File: src/rtl/ifu_fetch_unit_pkg.sv
// Shared definitions for the instruction-fetch unit: predecode opcodes and
// the fetch-control state encoding.
package ifu_fetch_unit_pkg;

    localparam logic [6:0] OPC_JAL    = 7'b1101111;
    localparam logic [6:0] OPC_JALR   = 7'b1100111;
    localparam logic [6:0] OPC_BRANCH = 7'b1100011;

    typedef enum logic [1:0] {
        RX_PEND = 2'd0,
        TX_PEND = 2'd1,
        BC_PEND = 2'd2,
        FS_PEND = 2'd3
    } ifu_state_e;

endpackage

File: src/rtl/ifu_sync_fifo.sv
// Single-clock valid/ready FIFO; DEPTH must be a power of two so the
// read/write pointers wrap naturally.
module ifu_sync_fifo #(
    parameter int DATA_WIDTH = 32,
    parameter int DEPTH      = 8
) (
    input  logic                  clk,
    input  logic                  rstn,
    input  logic                  in_valid,
    output logic                  in_ready,
    input  logic [DATA_WIDTH-1:0] in_data,
    output logic                  out_valid,
    input  logic                  out_ready,
    output logic [DATA_WIDTH-1:0] out_data
);

    localparam int PTR_W = (DEPTH > 1) ? $clog2(DEPTH) : 1;
    localparam int CNT_W = $clog2(DEPTH) + 1;

    logic [DATA_WIDTH-1:0] mem [DEPTH];
    logic [PTR_W-1:0]      wr_ptr;
    logic [PTR_W-1:0]      rd_ptr;
    logic [CNT_W-1:0]      count;
    logic                  push;
    logic                  pop;

    assign in_ready  = (count != CNT_W'(DEPTH));
    assign out_valid = (count != '0);
    assign out_data  = mem[rd_ptr];
    assign push      = in_valid & in_ready;
    assign pop       = out_valid & out_ready;

    always_ff @(posedge clk or negedge rstn) begin
        if (!rstn) begin
            wr_ptr <= '0;
            rd_ptr <= '0;
            count  <= '0;
        end else begin
            if (push) wr_ptr <= wr_ptr + PTR_W'(1);
            if (pop)  rd_ptr <= rd_ptr + PTR_W'(1);
            count <= count + CNT_W'(push) - CNT_W'(pop);
        end
    end

    // Storage needs no reset: entries are only read while count says valid.
    always_ff @(posedge clk) begin
        if (push) mem[wr_ptr] <= in_data;
    end

endmodule

File: src/rtl/ifu_fetch_unit.sv
// Instruction-fetch unit: issues a bus read per accepted PC, pairs returned
// words with their PCs in order, and stalls/flushes around control transfers.
module ifu_fetch_unit
    import ifu_fetch_unit_pkg::*;
#(
    parameter int DEPTH = 8,
    parameter int CNT_W = $clog2(DEPTH) + 1
) (
    input  logic             clk,
    input  logic             rstn,
    input  logic             ifu_rx_valid,
    output logic             ifu_rx_ready,
    input  logic [31:0]      ifu_rx_pc,
    output logic             ifu_tx_valid,
    input  logic             ifu_tx_ready,
    output logic [31:0]      ifu_tx_pc,
    output logic [31:0]      ifu_tx_inst,
    output logic             bus_req_valid,
    output logic [31:0]      bus_req_addr,
    input  logic             bus_rsp_valid,
    input  logic [31:0]      bus_rsp_data,
    input  logic             ifu_rx_pc_valid,
    input  logic             ifu_rx_bc_en,
    output ifu_state_e       dbg_state,
    output logic [CNT_W-1:0] dbg_occ
);

    // Handshakes: a transfer happens on a rising edge where valid and ready
    // are both high; valid and its payload hold until that edge.

    ifu_state_e       state;
    logic [CNT_W-1:0] occ;
    logic [CNT_W-1:0] occ_next;

    logic        pc_in_ready, pc_out_valid;
    logic        inst_in_ready, inst_out_valid;
    logic [31:0] pc_head, inst_head;
    logic        accept_state, rx_ena, hv, tx_ena, flush_pop, pop;
    logic        head_is_cti;

    // Queue space is implied by occ < DEPTH; the FIFO readies are redundant.
    assign accept_state = (state == RX_PEND) || (state == TX_PEND);
    assign ifu_rx_ready = accept_state & ifu_tx_ready & (occ < CNT_W'(DEPTH))
                          & pc_in_ready & inst_in_ready;
    assign rx_ena       = ifu_rx_valid & ifu_rx_ready;

    assign bus_req_valid = rx_ena;
    assign bus_req_addr  = ifu_rx_pc;

    assign hv           = pc_out_valid & inst_out_valid;
    assign ifu_tx_valid = hv & (state == TX_PEND);
    assign ifu_tx_pc    = pc_head;
    assign ifu_tx_inst  = inst_head;
    assign tx_ena       = ifu_tx_valid & ifu_tx_ready;
    assign flush_pop    = hv & (state == FS_PEND);
    assign pop          = tx_ena | flush_pop;

    assign occ_next = occ + CNT_W'(rx_ena) - CNT_W'(pop);

    assign head_is_cti = (inst_head[6:0] == OPC_JAL) ||
                         (inst_head[6:0] == OPC_JALR) ||
                         (inst_head[6:0] == OPC_BRANCH);

    assign dbg_state = state;
    assign dbg_occ   = occ;

    ifu_sync_fifo #(.DATA_WIDTH(32), .DEPTH(DEPTH)) u_pc_q (
        .clk       (clk),
        .rstn      (rstn),
        .in_valid  (rx_ena),
        .in_ready  (pc_in_ready),
        .in_data   (ifu_rx_pc),
        .out_valid (pc_out_valid),
        .out_ready (pop),
        .out_data  (pc_head)
    );

    ifu_sync_fifo #(.DATA_WIDTH(32), .DEPTH(DEPTH)) u_inst_q (
        .clk       (clk),
        .rstn      (rstn),
        .in_valid  (bus_rsp_valid),
        .in_ready  (inst_in_ready),
        .in_data   (bus_rsp_data),
        .out_valid (inst_out_valid),
        .out_ready (pop),
        .out_data  (inst_head)
    );

    always_ff @(posedge clk or negedge rstn) begin
        if (!rstn) begin
            state <= RX_PEND;
            occ   <= '0;
        end else begin
            occ <= occ_next;
            case (state)
                RX_PEND: if (rx_ena) state <= TX_PEND;
                TX_PEND: begin
                    // The CTI leaves this cycle; younger fetches wait behind it.
                    if (tx_ena && head_is_cti) state <= BC_PEND;
                    else if (occ_next == '0)   state <= RX_PEND;
                end
                BC_PEND: begin
                    if (ifu_rx_pc_valid) begin
                        if (ifu_rx_bc_en)    state <= FS_PEND;
                        else if (occ != '0)  state <= TX_PEND;
                        else                 state <= RX_PEND;
                    end
                end
                FS_PEND: if (occ_next == '0) state <= RX_PEND;
            endcase
        end
    end

endmodule

File: config.mk
export PLATFORM = ihp-sg13g2
export DESIGN_NAME = ifu_fetch_unit
export DESIGN_NICKNAME = d
export VERILOG_FILES = /design/src/rtl/ifu_fetch_unit_pkg.sv /design/src/rtl/ifu_sync_fifo.sv /design/src/rtl/ifu_fetch_unit.sv
export SDC_FILE = /design/constraint.sdc
export NUM_CORES = 1
export LEC_CHECK = 0
export ABC_AREA = 1
export BUFFER_PORTS_ARGS = -buffer_cell sg13g2_buf_2
export CAP_MARGIN = 5
export CORE_ASPECT_RATIO = 1.25
export CORE_MARGIN = 25
export CORE_UTILIZATION = 55
export CTS_CLUSTER_SIZE = 7
export DETAILED_ROUTE_END_ITERATION = 8
export PLACE_DENSITY = 0.77
export SLEW_MARGIN = 20
export SYNTH_ARGS = -nofsm -noshare
export SYNTH_HDL_FRONTEND = slang
export SYNTH_SLANG_ARGS = --single-unit
File: constraint.sdc
create_clock -name clk -period 4.1 [get_ports clk]
set_input_delay 0.615 -clock clk [delete_from_list [all_inputs] [get_ports clk]]
set_output_delay 0.615 -clock clk [all_outputs]
set_load 0.05 [all_outputs]
File: ihp-sg13g2_excerpts/config.mk
# Some lines of ihp-sg13g2/config.mk
# A value set with ?= is a default, which the design's own settings replace.
export DONT_USE_CELLS += \
sg13g2_lgcp_1 \
sg13g2_sighold \
sg13g2_slgcp_1 \
sg13g2_dfrbp_2
export MIN_ROUTING_LAYER    ?= Metal2
export MAX_ROUTING_LAYER    ?= Metal5
File: ihp-sg13g2_excerpts/tech.lef
# Some lines of ihp-sg13g2/lef/sg13g2_tech.lef
LAYER Metal2
  TYPE ROUTING ;
  DIRECTION VERTICAL ;
  PITCH 0.48 ;
  WIDTH 0.20 ;
END Metal2
LAYER Metal3
  TYPE ROUTING ;
  DIRECTION HORIZONTAL ;
  PITCH 0.42 ;
  WIDTH 0.20 ;
END Metal3
LAYER Metal4
  TYPE ROUTING ;
  DIRECTION VERTICAL ;
  PITCH 0.48 ;
  WIDTH 0.20 ;
END Metal4
LAYER Metal5
  TYPE ROUTING ;
  DIRECTION HORIZONTAL ;
  PITCH 0.42 ;
  WIDTH 0.20 ;
END Metal5
# Some lines of ihp-sg13g2/lef/sg13g2_stdcell.lef
SITE CoreSite
  CLASS CORE ;
  SIZE 0.48 BY 3.78 ;
END CoreSite
File: ihp-sg13g2_excerpts/setRC.tcl
# Some lines of ihp-sg13g2/setRC.tcl
# kohm/um and pF/um, for estimates until the routed wires are extracted.
set_layer_rc -layer Metal2 -resistance 2.53519E-03 -capacitance 1.69121E-04
set_layer_rc -layer Metal3 -resistance 1.54329E-03 -capacitance 1.82832E-04
set_layer_rc -layer Metal4 -resistance 6.31424E-04 -capacitance 1.66454E-04
set_layer_rc -layer Metal5 -resistance 6.84051E-04 -capacitance 8.57431E-05
set_wire_rc -signal -resistance 2.07259E-03 -capacitance 1.73072E-04
set_wire_rc -clock -resistance 2.48603E-03 -capacitance 1.44812E-04
File: ihp-sg13g2_excerpts/cells.lib
/* An excerpt, not the whole library; the values are those that the flow read. Cells: for some kinds
   of gate, the type with the most instances after synthesis of the first run. Some cells of the
   worst setup path after synthesis of the first run are included. Some of that path's arcs have
   their delay table, with only the index points near the path's slews and loads. Other cells,
   attributes and tables are omitted. */
/* ihp-sg13g2/lib/sg13g2_stdcell_typ_1p20V_25C.lib */
library (sg13g2_stdcell_typ_1p20V_25C) {
  delay_model : table_lookup;
  capacitive_load_unit (1,pf);
  leakage_power_unit : "1pW";
  time_unit : "1ns";
  voltage_unit : "1V";
  input_threshold_pct_fall : 50;
  input_threshold_pct_rise : 50;
  nom_temperature : 25;
  nom_voltage : 1.2;
  output_threshold_pct_fall : 50;
  output_threshold_pct_rise : 50;
  slew_lower_threshold_pct_fall : 20;
  slew_lower_threshold_pct_rise : 20;
  slew_upper_threshold_pct_fall : 80;
  slew_upper_threshold_pct_rise : 80;
  operating_conditions (sg13g2_stdcell_typ_1p20V_25C) {
    process : 1;
    temperature : 25;
    voltage : 1.2;
  }
  lu_table_template (TIMING_DELAY_7x7ds1) {
    variable_1 : input_net_transition;
    variable_2 : total_output_net_capacitance;
  }
  cell (sg13g2_buf_2) {
    area : 9.072;
    cell_leakage_power : 181.545;
    pin (X) {
      direction : "output";
      function : "A";
      max_capacitance : 0.6;
    }
    pin (A) {
      direction : "input";
      capacitance : 0.00261926;
    }
  }
  cell (sg13g2_buf_8) {
    area : 23.5872;
    pin (X) {
      direction : "output";
      function : "A";
      max_capacitance : 2.4;
      timing () {
        related_pin : "A";
        timing_sense : positive_unate;
        timing_type : combinational;
        cell_fall (TIMING_DELAY_7x7ds1) {
          index_1 ("0.0966, 0.174");
          index_2 ("0.001, 0.1872, 0.312");
          values ( \
            "0.100198, 0.166951, 0.202729", \
            "0.124937, 0.193854, 0.229647" \
          );
        }
      }
    }
    pin (A) {
      direction : "input";
      capacitance : 0.00856578;
    }
  }
  cell (sg13g2_dfrbpq_1) {
    area : 48.9888;
    cell_leakage_power : 510.516;
    pin (Q) {
      direction : "output";
      function : "IQ";
      max_capacitance : 0.3;
    }
    pin (CLK) {
      direction : "input";
      capacitance : 0.00276968;
    }
    pin (D) {
      direction : "input";
      capacitance : 0.00141962;
    }
    pin (RESET_B) {
      direction : "input";
      capacitance : 0.00508666;
    }
    ff (IQ,IQN) {
      clear : "RESET_B'";
      clocked_on : "CLK";
      next_state : "D";
    }
  }
  cell (sg13g2_inv_1) {
    area : 5.4432;
    cell_leakage_power : 63.0032;
    pin (Y) {
      direction : "output";
      function : "!(A)";
      max_capacitance : 0.3;
    }
    pin (A) {
      direction : "input";
      capacitance : 0.00286745;
    }
  }
  cell (sg13g2_inv_2) {
    area : 7.2576;
    pin (Y) {
      direction : "output";
      function : "!(A)";
      max_capacitance : 0.6;
      timing () {
        related_pin : "A";
        timing_sense : negative_unate;
        timing_type : combinational;
        cell_rise (TIMING_DELAY_7x7ds1) {
          index_1 ("0.0186, 0.0966");
          index_2 ("0.001, 0.0468, 0.078");
          values ( \
            "0.0178818, 0.0843021, 0.127549", \
            "0.0336635, 0.126716, 0.171697" \
          );
        }
      }
    }
    pin (A) {
      direction : "input";
      capacitance : 0.00567488;
    }
  }
  cell (sg13g2_nand2_1) {
    area : 7.2576;
    cell_leakage_power : 81.2456;
    pin (Y) {
      direction : "output";
      function : "!(A*B)";
      max_capacitance : 0.3;
      timing () {
        related_pin : "A";
        timing_sense : negative_unate;
        timing_type : combinational;
        cell_fall (TIMING_DELAY_7x7ds1) {
          index_1 ("0.3294, 0.6408, 1.263");
          index_2 ("0.001, 0.0234");
          values ( \
            "0.083334, 0.257155", \
            "0.108238, 0.339725", \
            "0.142924, 0.458353" \
          );
        }
      }
    }
    pin (A) {
      direction : "input";
      capacitance : 0.00288593;
    }
    pin (B) {
      direction : "input";
      capacitance : 0.00297812;
    }
  }
  cell (sg13g2_nand3_1) {
    area : 9.072;
    pin (Y) {
      direction : "output";
      function : "!(A*B*C)";
      max_capacitance : 0.3;
      timing () {
        related_pin : "C";
        timing_sense : negative_unate;
        timing_type : combinational;
        cell_fall (TIMING_DELAY_7x7ds1) {
          index_1 ("0.0186, 0.0966, 0.174");
          index_2 ("0.001, 0.0234");
          values ( \
            "0.0571511, 0.192513", \
            "0.0828929, 0.223763", \
            "0.099889, 0.250183" \
          );
        }
      }
    }
    pin (A) {
      direction : "input";
      capacitance : 0.00287977;
    }
    pin (B) {
      direction : "input";
      capacitance : 0.00300949;
    }
    pin (C) {
      direction : "input";
      capacitance : 0.00297917;
    }
  }
  cell (sg13g2_nor2_1) {
    area : 7.2576;
    pin (Y) {
      direction : "output";
      function : "!(A+B)";
      max_capacitance : 0.3;
      timing () {
        related_pin : "A";
        timing_sense : negative_unate;
        timing_type : combinational;
        cell_rise (TIMING_DELAY_7x7ds1) {
          index_1 ("0.0186, 0.0966");
          index_2 ("0.0234, 0.039, 0.0648, 0.108");
          values ( \
            "0.172917, 0.262696, 0.410879, 0.65908", \
            "0.20404, 0.294121, 0.442904, 0.691418" \
          );
        }
      }
    }
    pin (A) {
      direction : "input";
      capacitance : 0.00304068;
    }
    pin (B) {
      direction : "input";
      capacitance : 0.00291906;
    }
  }
  cell (sg13g2_o21ai_1) {
    area : 9.072;
    cell_leakage_power : 126.64;
    pin (Y) {
      direction : "output";
      function : "!((A1+A2)*B1)";
      max_capacitance : 0.3;
    }
    pin (A1) {
      direction : "input";
      capacitance : 0.00337155;
    }
    pin (A2) {
      direction : "input";
      capacitance : 0.0033406;
    }
    pin (B1) {
      direction : "input";
      capacitance : 0.00320963;
    }
  }
}
* After elaboration in Yosys (flattened, before gate mapping) *
Memories as Yosys holds them, arrays and structs flattened.
Cells that the tools add are included.

operators by class
  muxes and demuxes = 11
  bitwise operators = 14
  reduce and logical (&&, ||, !) cells = 10
  equal/unequal tests = 10
  add/sub/neg operators = 10
  $lt $le $gt $ge = 1

operators with widths
  kind                                                  number
  equality test 7 bit (second input constant)           3
  AND 1 bit                                             13
  adder 3 x 1 -> 3 bit (second input constant)          4
  adder 4 x 1 -> 4 bit                                  3
  nonzero test 4 bit                                    3
  subtractor 4 x 1 -> 4 bit                             3
  two-way mux 2 bit                                     5
  inequality test 4 bit (second input constant)         2
  one-hot mux 2 bit (4 select lines)                    1
  two-way mux 1 bit                                     5
  equality test 2 bit (second input constant)           2
  logical NOT 4 bit                                     1
  less-than comparator 4 bit (second input constant)    1
  inequality test 2 bit (second input constant)         2
  logical OR 1 bit                                      3
  equality test 2 x 1 -> 1 bit (second input constant)  1
  logical NOT 2 bit                                     1
  AND reduction 2 bit                                   1
  logical AND 1 bit                                     1
  OR 1 bit                                              1

storage, ports and cells
  memory bits (writable) = 512
  output and inout port bits = 105
  logic and storage cells = 66
  bits of input ports = 71
  register bits after elaboration = 26
  memories = 2

memories
  name          depth  width  rd ports  clocked after memory_dff  wr ports  RTL line             RTL
  u_inst_q.mem  8      32     1         0                         1         ifu_sync_fifo.sv:20  logic [DATA_WIDTH-1:0] mem [DEPTH];
  u_pc_q.mem    8      32     1         0                         1         ifu_sync_fifo.sv:20

* Depth between registers and ports, before layout *
Gate-level depths: netlist of the first run.

  depth after elaboration = 13
  mapped depth = 16
  gate-level depth less buffers = 15

* Cells and area by module *
Synthesis of the first run repeated with hierarchy kept, for this count alone.

unflattened totals
  cell total of the unflattened synthesis = 2705
  area, all modules = 45660.7 um2

modules (own cells, without submodules)
  module                     instances  cells an instance  area an instance (um2)  sequential area each (um2)
  ifu_sync_fifo at u_inst_q  1          1309               22323.2                 13031.0
  ifu_sync_fifo at u_pc_q    1          1290               22187.2                 13031.0
  ifu_fetch_unit             1          106                1150.3                  293.9

* Least setup slack after synthesis of the first run *
OpenSTA, ideal clock, no wires.

  path kind = input-to-output
  start point = input ifu_tx_ready
  end point = output bus_req_valid
  cell stages on the path = 6
  data required time = 3.485 ns
  path buffers = 2
  arrival = 1.464 ns
  slack = 2.021 ns
  cell sequence = nand3_1 > nor2_1 > nand2_1 > buf_8 > inv_2 > buf_8

between the ends
  word-level cells in the longest chain between the ends = 5

ends and longest elaborated chain
  what                     RTL line              RTL
  start: declaration       ifu_fetch_unit.sv:15  input logic ifu_tx_ready,
  AND 1 bit (2 in series)  ifu_fetch_unit.sv:43  assign ifu_rx_ready = accept_state & ifu_tx_ready & (occ < CNT_W'(DEPTH))
  AND 1 bit (2 in series)  ifu_fetch_unit.sv:44  & pc_in_ready & inst_in_ready;
  net ifu_rx_ready         ifu_fetch_unit.sv:12  output logic ifu_rx_ready,
  AND 1 bit                ifu_fetch_unit.sv:45  assign rx_ena = ifu_rx_valid & ifu_rx_ready;
  end: declaration         ifu_fetch_unit.sv:18  output logic bus_req_valid,

The timed path passes the listed nets, and every way through them passes these cells.

* Final worst setup path of the first run *
  start point = register u_inst_q.rd_ptr[0]
  end point = output ifu_tx_inst[23]

between the ends
  word-level cells in the longest chain between the ends = 1

ends and longest elaborated chain
  what                      RTL line              RTL
  start: declaration        ifu_sync_fifo.sv:22   logic [PTR_W-1:0] rd_ptr;
  start signal: assignment  ifu_sync_fifo.sv:40   if (pop) rd_ptr <= rd_ptr + PTR_W'(1);
  memory read (8 x 32 bit)  --
  end: declaration          ifu_fetch_unit.sv:17  output logic [31:0] ifu_tx_inst,

Every way passes these cells.

* The excerpt's cells in the synthesized netlist of the first run *
instances and area
  cell                           number  area of all instances (um2)
  nand2_1                        577     4187.6
  o21ai_1                        574     5207.3
  dfrbpq_1                       538     26356.0
  inv_1                          136     740.3
  buf_2                          110     997.9
  nand3_1                        65      589.7
  nor2_1                         26      188.7
  buf_8                          9       212.3
  inv_2                          5       36.3
  types not in the excerpt (23)  582     6506.1
  all cells                      2622    45022.2

* Cell delays on the worst setup path before layout of the first run *
OpenSTA, ideal clock, no wires.

start of the path
  path kind = input-to-output
  input arrival = 0.6150 ns

arc by arc
  cell     timing arc  edge in and out  input slew (ns)  output load (pF)  arc delay (ns)  output arrival (ns)
  nand3_1  C -> Y      rise -> fall     0.0000           0.0031            0.0634          0.6784
  nor2_1   A -> Y      fall -> rise     0.0600           0.0529            0.3596          1.0380
  nand2_1  A -> Y      rise -> fall     0.4444           0.0084            0.1572          1.1951
  buf_8    A -> X      fall -> fall     0.1257           0.0360            0.1222          1.3174
  inv_2    A -> Y      fall -> rise     0.0327           0.0176            0.0465          1.3639
  buf_8    A -> X      rise -> rise     0.0449           0.0799            0.0997          1.4636

at the end point
  arrival = 1.4636 ns
  data required time = 3.4850 ns
  slack = 2.0214 ns

==> impl_metrics.toml, run 1 <==
[power_and_ir_drop]
power_frac_clock_pct = 31.6
cell_internal_pwr_mw = 12.8
totalPowerFinal_mw = 16.0
p_leak_nw = 2010
share_comb_of_total_power_pct = 11.7
vdd.ir_drop.worst_mv = 8.01
power_density_relative_to_cell_area_nw_per_um2 = 294
total_switching_power_mw = 3.19
swShare_pct = 20.0
power_frac_seq_pct = 56.7

[critical_path]
r2r_setup_slack_ns = 1.73
timing.critical_path.to = "ifu_tx_inst[23]"
r2r_end = "u_pc_q.mem[3][16]"
crit_path_max_fanout = 8
worstSetupStartpoint = "u_inst_q.rd_ptr[0]"
worstRegToRegCells = 13
critPathKind = "reg -> out"
rr_startpoint = "u_inst_q.count[1]"
setup.worst_path.start_class = "flop"
cp_data_arrival_time_ns = 2.20
worstPathRequired_ns = 3.48
worst_setup_path_end_kind = "output port"

[clocking]
path_clk_slew_ns = 0.02
cts_sinks = 538
tritoncts = "built"
post_cts_hold_buffer_count = 0
number_of_buffers_created_by_cts = 94
post_cts.repair.setup_buffers = 0
clock_tree.htree_level_count = 4
number_of_resized_instances_in_the_post_cts_repair_step = 0
clk_root_buffer_cell = "sg13g2_buf_16"
ctsLongestPathBuffers = 3
clk-insertion-delay-late_ns = 0.33

[floorplan]
die_height_um = 370
die_x_um = 306
nWellTaps = 0
initial_utilization_pct = 55.5
floorplan.die_area_um2 = 113000
io-pin-count = 176
standard_cell_rows = 84
core_region_area_um2 = 81100

[timing]
slew_violations = 0
final.setup.tns_ns = 0
min_period_over_period_pct = 68.7
fmax_mhz = 355
timing.final.hold_violations = 0
rsz0062_at_grt = "false"
final.min_clock_period_ns = 2.82
setup_viol_count_final = 0
worst_slew_pin_slew_ns = 0.474
slew_headroom_pct = 81.1
fanout_violations = 1
fin_skew_ns = 0.00781

[synth]
top_count_cell_post_synth = "sg13g2_nand2_1"
post_synth_main_area_contributors = "sg13g2_dfrbpq_1 (59%), sg13g2_o21ai_1 (12%), sg13g2_nand2_1 (9.3%)"
synth_commonest_cells = "sg13g2_nand2_1 (577), sg13g2_o21ai_1 (574), sg13g2_dfrbpq_1 (538), sg13g2_inv_1 (136), sg13g2_buf_2 (110)"
syn_avg_cell_area_um2 = 17.2
synth.lib_cells_used.distinct = 32
synth_flop_cell = "sg13g2_dfrbpq_1"
synth-warning-count = 1
syn-cell-area_um2 = 45000
yosys_register_bits = 538
synthDominantAreaCellType = "sg13g2_dfrbpq_1"
synth_instances = 2622
post-synth-top-area-fraction_pct = 58.5
yosysSeqAreaShare_pct = 58.5

[drt]
wl_metal4_mm = 4.79
number_of_antenna_violating_nets_in_the_routed_design = 0
drt_pass1_iterations = 5
initialDrtViolationCount = 1349
maxUsedRoutingLayer = "Metal5"
post_drt_wl_per_cell_um = 26.6
wl_metal3_mm = 37.7
viasPerCell = 6.06
finalWirelength_mm = 91.2
detailroute.via_count = 20800
drt-metal2-wl_mm = 48.6
drc = 0

[run]
timing.max_cap.violations = 0

[finish]
num_antenna_cells = 0
final_net_count = 3502
fillCellCount = 3850
synthToLayoutAreaGrowth_pct = 20.9
final_layout_size_suffix_gt1_share_pct = 9.00

[outcome]
failed_checks = "fanout limit"
run_status = "complete, but fails checks"

[global_routing]
grt_antenna_before_repair = 0
grt_first_pass_wirelength_mm = 141
track_usage_pct = 10.4
grt_overflow_total = 0
grt_max_degree = 17
vias_in_the_first_global_route = 20600

[min_path]
timing.hold.worst.class = "reg -> reg"

[placed_design]
dpl.hpwl_mm = 68.4
routabilityCongestion = 0.526
io_buffers = 175
power by group through the flow:
| stage | clock network, mW | registers, mW | logic [mW] |
|---|---|---|---|
| finish | 5.05 | 9.07 | 1.87 |
| global route | 5.27 | 9.14 | 2.10 |
| CTS | 5.08 | 9.07 | 1.86 |
| detailed placement | 0 | 9.11 | 1.84 |
| global placement | 0 | 9.08 | 1.76 |
| floorplan | 0 | 8.97 | 1.43 |
cell usage in the layout, fill, tap and decap left out, types with 5 or more instances in the layout:
cell type and count:
sg13g2_nand2_1 577, sg13g2_o21ai_1 574, sg13g2_dfrbpq_1 538, sg13g2_tiehi 512
sg13g2_buf_1 262, sg13g2_buf_2 177, sg13g2_inv_1 137, sg13g2_a221oi_1 97
sg13g2_buf_16 97, sg13g2_nand2b_1 89, sg13g2_a21oi_1 70, sg13g2_nand3_1 65
sg13g2_a22oi_1 56, sg13g2_mux2_1 38, sg13g2_a21o_1 27, sg13g2_nor2_1 26
sg13g2_nand2_2 19, sg13g2_xnor2_1 17, sg13g2_nor2b_1 15, sg13g2_xor2_1 9
sg13g2_nor2_2 7, sg13g2_inv_2 5, sg13g2_nor4_1 5
metal layers:
layer | vias to the layer above | GRT usage, %
Metal1 | 10400 | -
Metal2 | 9613 | 27.0
Metal3 | 735 | 15.4
Metal4 | 8 | 0.255
Metal5 | - | 0
layout make-up:
cell class / count / area (um^2) / area share (%)
multi-input cells: 1704 / 15700 / 28.8
flip-flops and latches: 538 / 26400 / 48.4
repair buffers: 439 / 3510 / 6.44
tie cells: 512 / 3720 / 6.83
clock inverters: 1 / 5.44 / 0.0100
clock buffers: 97 / 4400 / 8.08
inverters: 142 / 787 / 1.45
critical path, stage by stage, from the launching register on:
cell,delay [ns]
sg13g2_dfrbpq_1,0.18
sg13g2_buf_1,0.15
sg13g2_buf_1,0.21
sg13g2_buf_1,0.19
sg13g2_buf_1,0.18
sg13g2_buf_1,0.17
sg13g2_buf_1,0.21
sg13g2_mux2_1,0.20
sg13g2_a22oi_1,0.07
sg13g2_a21oi_1,0.14
sg13g2_buf_2,0.18
logic make-up (layout without fill, tap and decap cells):
| group | Yosys count | after routing | synth area share [%] |
|---|---|---|---|
| multiplexers | 38 | 38 | 1.53 |
| buffers and inverters | 379 | 679 | 6.67 |
| AND/OR/NAND/NOR | 814 | 814 | 14.1 |
| AO/OA/AOI/OAI | 826 | 826 | 18.3 |
| XOR/XNOR | 26 | 26 | 0.838 |
| other | 1 | 512 | 0.0161 |
| flip-flops | 538 | 538 | 58.5 |
sequential cells by signal, summed over array words and instances (netlist names):
| register | cells |
|---|---|
| u_inst_q.mem | 256 |
| u_pc_q.mem | 256 |
| u_pc_q.count | 4 |
| u_inst_q.wr_ptr | 3 |
| dbg_state | 2 |
| u_inst_q.count | 4 |
| u_pc_q.rd_ptr | 3 |
| u_inst_q.rd_ptr | 3 |
| u_pc_q.wr_ptr | 3 |
| dbg_occ | 4 |
metrics by stage:
step                      util [%]  worst slack [ns]  instance area, um^2  hold slack [ns]  instances
after floorplan                  -              2.02                48700            0.265       3133
after global placement        61.7              1.50                50000            0.275       3335
after detailed placement      61.7              1.42                50000            0.279       3335
after CTS                     67.1              1.25                54400            0.286       3433
after global routing          67.1              1.10                54400            0.290       3433
final                         67.1              1.28                54400            0.283       3433
worst min path at each step:
stage | startpoint | to | slack (ns) | cells after the start
floorplan | u_pc_q.mem[5][0] | u_pc_q.mem[5][0] | 0.27 | 2
CTS | u_inst_q.mem[4][1] | u_inst_q.mem[4][1] | 0.29 | 2
finish | u_inst_q.mem[4][1] | u_inst_q.mem[4][1] | 0.28 | 2
global placement | u_pc_q.mem[5][11] | u_pc_q.mem[5][11] | 0.27 | 2
global route | u_inst_q.mem[4][1] | u_inst_q.mem[4][1] | 0.29 | 2
detailed placement | u_inst_q.mem[5][2] | u_inst_q.mem[5][2] | 0.28 | 2
Power figures use the tool's default switching activity.
==> run 2: changes to the inputs <==
==> constraint.sdc (replaced) <==
create_clock -name clk -period 2.6 [get_ports clk]
set_input_delay 0.39 -clock clk [delete_from_list [all_inputs] [get_ports clk]]
set_output_delay 0.39 -clock clk [all_outputs]
set_load 0.05 [all_outputs]
==> impl_metrics.toml, run 2 (synthesized netlist as in run 1, its figures left out) <==
[finish]
synthToLayoutAreaGrowth_pct = 21.7
top_regs = "u_inst_q.mem: 256 flops, u_pc_q.mem: 256 flops"
layout_common_cells = "sg13g2_nand2_1 (577), sg13g2_o21ai_1 (574), sg13g2_dfrbpq_1 (538)"
final_layout_size_suffix_gt1_share_pct = 9.69
num_antenna_cells = 0
layout_commonest_cell = "sg13g2_nand2_1"
final_net_count = 3536
finish.instance_area_um2 = 54800

[drt]
drt-metal2-wl_mm = 50.1
initialDrtViolationCount = 1496
wl_metal4_mm = 4.32
drc = 0
drt_pass1_iterations = 5
detailroute.via_count = 20900
post_drt_wl_per_cell_um = 26.5
finalWirelength_mm = 91.9
viasPerCell = 6.02
number_of_antenna_violating_nets_in_the_routed_design = 0
wl_metal3_mm = 37.5

[placed_design]
dpl.hpwl_mm = 69.1
io_buffers = 175
placement.setup.worst_slack_ns = 0.543
routabilityCongestion = 0.521
placedInstanceArea_um2 = 50400

[timing]
post-route-worst-setup-slack_ns = 0.261
fmax_mhz = 428
hold_slack_ns = 0.286
final.min_clock_period_ns = 2.34
min_period_over_period_pct = 89.9
fin_skew_ns = 0.00598
timing.final.hold_violations = 0
slew_violations = 0
fanout_violations = 1
slew_headroom_pct = 81.0
final.setup.tns_ns = 0
worst_slew_pin_slew_ns = 0.478
rsz0062_at_grt = "false"
setup_viol_count_final = 0

[clocking]
ctsLongestPathBuffers = 3
tritoncts = "built"
path_clk_slew_ns = 0.02
post_cts.repair.setup_buffers = 0
number_of_buffers_created_by_cts = 94
number_of_resized_instances_in_the_post_cts_repair_step = 0
post_cts_hold_buffer_count = 0
clk_root_buffer_cell = "sg13g2_buf_16"
clock_tree.htree_level_count = 4
cts_sinks = 538
clk-insertion-delay-late_ns = 0.32

[min_path]
timing.hold.worst.class = "reg -> reg"

[floorplan]
die_x_um = 306
die_height_um = 370
nWellTaps = 0
initial_utilization_pct = 55.5
floorplan.die_area_um2 = 113000
core_region_area_um2 = 81100
io-pin-count = 176
standard_cell_rows = 84

[critical_path]
timing.critical_path.slowest_cell_delay_ns = 0.25
cp_data_arrival_time_ns = 1.95
crit_path_cell_trace = "buf_1, buf_1, buf_1, buf_1, o21ai_1, a21oi_1, a221oi_1, a22oi_1, buf_2"
critPathKind = "reg -> out"
setup.worst_path.start_class = "flop"
worst_path_most_repeated_cell = "sg13g2_buf_1"
cp_num_buf_inv = 5
worst_setup_path_end_kind = "output port"
worstPathRequired_ns = 2.21
timing.critical_path.max_delay_family = "buffers and inverters"
crit_path_max_fanout = 7
critical-path-slowest-cell = "sg13g2_dfrbpq_1"

[global_routing]
track_usage_pct = 10.4
vias_in_the_first_global_route = 20400
grt_overflow_total = 0
grt_first_pass_wirelength_mm = 142
grt_max_degree = 17
grt_antenna_before_repair = 0

[run]
timing.max_cap.violations = 0

[outcome]
run_status = "complete, but fails checks"
failed_checks = "fanout limit"

[power_and_ir_drop]
power_density_relative_to_cell_area_nw_per_um2 = 461
totalPowerFinal_mw = 25.3
vdd.ir_drop.worst_mv = 15.5
p_leak_nw = 2000
[run 2: cell types whose count changed in the layout (fill, tap and decap cells not counted)]
cell and change:
sg13g2_buf_1 +7, sg13g2_buf_2 +16, sg13g2_buf_4 +9, sg13g2_buf_8 +2
[run 2: metrics by stage]
stage          instances  util [%]
2_1_floorplan       3133         -
3_5_place_dp        3369      62.2
5_1_grt             3467      67.6
6_report            3467      67.6
3_3_place_gp        3369      62.2
4_1_cts             3467      67.6
[run 2: tightest hold or removal path, delay by kind of cell (launching register included)]
kind	cells	cell delay (ns)
and+or+nand+nor	1	0.04
DFF	1	0.17
AOI/OAI and AO/OA	1	0.04
[run 2: worst paths after layout]
path	start	to	slack (ns)	cells past startpoint
setup / recovery	u_inst_q.rd_ptr[0]	ifu_tx_inst[25]	0.26	9
min in group asynchronous	rstn	dbg_occ[3]	0.32	1
hold reg to reg	u_pc_q.mem[1][13]	u_pc_q.mem[1][13]	0.29	2
setup reg to reg	u_inst_q.rd_ptr[0]	dbg_state[0]	0.66	13
hold / removal	u_pc_q.mem[1][13]	u_pc_q.mem[1][13]	0.29	2
max in group asynchronous	rstn	u_pc_q.rd_ptr[2]	1.72	3
[run 2: report_power, final]
part / internal, mW / switching (mW)
combinational: 1.10 / 1.89
clock: 5.41 / 2.56
sequential: 13.7 / 0.621
[run 2: area by class of cell]
type | count | area (um^2)
flip-flops and latches | 538 | 26400
fillers | 3781 | 26300
multi-input cells | 1704 | 15700
clock buffers | 97 | 4400
repair buffers | 473 | 3880
tie cells | 512 | 3720
inverters | 142 | 787
clock inverters | 1 | 5.44
[run 2: layer usage]
metal / vias up / global-route usage [%] / share of wire (%)
Metal1: 10500 / - / -
Metal2: 9647 / 27.5 / 54
Metal3: 693 / 15.2 / 41
Metal4: 2 / 0.367 / 4.7
Metal5: - / 0 / 0
==> run 3: changes to the inputs <==
--- a/config.mk
+++ b/config.mk
@@ -10,10 +10,10 @@
 export CAP_MARGIN = 5
 export CORE_ASPECT_RATIO = 1.25
 export CORE_MARGIN = 25
-export CORE_UTILIZATION = 55
+export CORE_UTILIZATION = 40
 export CTS_CLUSTER_SIZE = 7
 export DETAILED_ROUTE_END_ITERATION = 8
-export PLACE_DENSITY = 0.77
+export PLACE_DENSITY = 0.58
 export SLEW_MARGIN = 20
 export SYNTH_ARGS = -nofsm -noshare
 export SYNTH_HDL_FRONTEND = slang
==> impl_metrics.toml, run 3 (synthesized netlist as in run 1, its figures left out) <==
[power_and_ir_drop]
total_switching_power_mw = 5.08
p_leak_nw = 3820
vdd.ir_drop.worst_mv = 7.25
totalPowerFinal_mw = 25.3
share_comb_of_total_power_pct = 11.7
power_density_relative_to_cell_area_nw_per_um2 = 462
power_frac_clock_pct = 31.8
power_frac_seq_pct = 56.5
swShare_pct = 20.1
cell_internal_pwr_mw = 20.2

[drt]
drt_pass1_iterations = 5
number_of_antenna_violating_nets_in_the_routed_design = 0
finalWirelength_mm = 94.2
detailroute.via_count = 20000
drc = 0
initialDrtViolationCount = 924
viasPerCell = 5.80
post_drt_wl_per_cell_um = 27.2

[finish]
layout_common_cells = "sg13g2_nand2_1 (577), sg13g2_o21ai_1 (574), sg13g2_dfrbpq_1 (538)"
top_regs = "u_inst_q.mem: 256 flops, u_pc_q.mem: 256 flops"
fin_util_pct = 49.3
final_layout_size_suffix_gt1_share_pct = 9.68
layout_commonest_cell = "sg13g2_nand2_1"
finish.instance_area_um2 = 54700
num_antenna_cells = 0
final_net_count = 3528
synthToLayoutAreaGrowth_pct = 21.6
finish.cell_count_without_fillers = 3459
fillCellCount = 6370

[global_routing]
grt_max_degree = 17
vias_in_the_first_global_route = 20600
grt_overflow_total = 0
grt_antenna_before_repair = 0
track_usage_pct = 8.18
grt_first_pass_wirelength_mm = 144

[floorplan]
floorplan.die_area_um2 = 149000
nWellTaps = 0
die_height_um = 425
core_region_area_um2 = 111000
die_x_um = 350
standard_cell_rows = 98
io-pin-count = 176
initial_utilization_pct = 40.6

[placed_design]
placement.setup.worst_slack_ns = 0.551
dp_cells = 3361
io_buffers = 175
placedInstanceArea_um2 = 50300
routabilityCongestion = 0.516
dpl.hpwl_mm = 71.6

[critical_path]
setup.worst_path.start_class = "flop"
worstPathRequired_ns = 2.21
cp_data_arrival_time_ns = 1.99
crit_path_max_fanout = 8
worst_setup_path_end_kind = "output port"
critPathKind = "reg -> out"

[clocking]
post_cts.repair.setup_buffers = 0
path_clk_slew_ns = 0.02
ctsLongestPathBuffers = 3
clock_tree.htree_level_count = 4
post_cts_hold_buffer_count = 0
cts_sinks = 538
number_of_buffers_created_by_cts = 94
number_of_resized_instances_in_the_post_cts_repair_step = 0
clk_root_buffer_cell = "sg13g2_buf_16"
clk-insertion-delay-late_ns = 0.34
tritoncts = "built"

[timing]
timing.final.hold_violations = 0
final.min_clock_period_ns = 2.38
post-route-worst-setup-slack_ns = 0.222
setup_viol_count_final = 0
slew_headroom_pct = 81.7
fin_skew_ns = 0.0102
hold_slack_ns = 0.268
fanout_violations = 1
fmax_mhz = 421
final.setup.tns_ns = 0
slew_violations = 0
worst_slew_pin_slew_ns = 0.459
min_period_over_period_pct = 91.4
rsz0062_at_grt = "false"

[outcome]
failed_checks = "fanout limit"
run_status = "complete, but fails checks"

[min_path]
timing.hold.worst.class = "in -> async"

[run]
timing.max_cap.violations = 0
## run 3: final cells by class
class                           instances  area [um^2]  area share [%]
Sequential cell                       538        26400            48.1
Timing Repair Buffer                  465         3820            6.97
Multi-Input combinational cell       1704        15700            28.6
Inverter                              142          787            1.44
Clock buffer                           97         4400            8.04
Tie cell                              512         3720            6.79
Clock inverter                          1         5.44         0.00994
## run 3: worst paths after layout
check / start / to / slack [ns] / depth (start not counted)
worst max-delay path: u_inst_q.rd_ptr[0] / ifu_tx_inst[31] / 0.22 / 8
worst min-delay path: rstn / u_inst_q.count[2] / 0.27 / 1
worst max register to register: u_inst_q.rd_ptr[0] / dbg_state[0] / 0.67 / 13
worst min register to register: u_pc_q.mem[4][20] / u_pc_q.mem[4][20] / 0.28 / 2
max in group asynchronous: rstn / u_inst_q.rd_ptr[0] / 1.96 / 2
min in group clk: ifu_rx_bc_en / dbg_state[1] / 0.27 / 3
## run 3: worst max-delay path, stage by stage (launching register included)
cell             delay [ns]
sg13g2_dfrbpq_1        0.25
sg13g2_buf_1           0.17
sg13g2_buf_1           0.20
sg13g2_buf_1           0.20
sg13g2_buf_1           0.25
sg13g2_mux2_1          0.21
sg13g2_a221oi_1        0.15
sg13g2_a21oi_1         0.07
sg13g2_buf_2           0.16
## run 3: routing by layer
layer	GRT usage (%)	routed length, um	part of all wire (%)	vias up
Metal1	-	-	-	10500
Metal3	12.9	40600	43	314
Metal4	0.143	1980	2.1	4
Metal2	20.3	51600	55	9247
Metal5	0	6	0.0064	-
## run 3: power by group through the flow
stage	combinational [mW]	clock, mW	sequential, mW
after floorplan	2.25	0	14.1
after global placement	2.86	0	14.3
after detailed placement	2.94	0	14.4
after CTS	2.96	8.12	14.3
after global routing	3.32	8.44	14.4
final	2.94	8.04	14.3
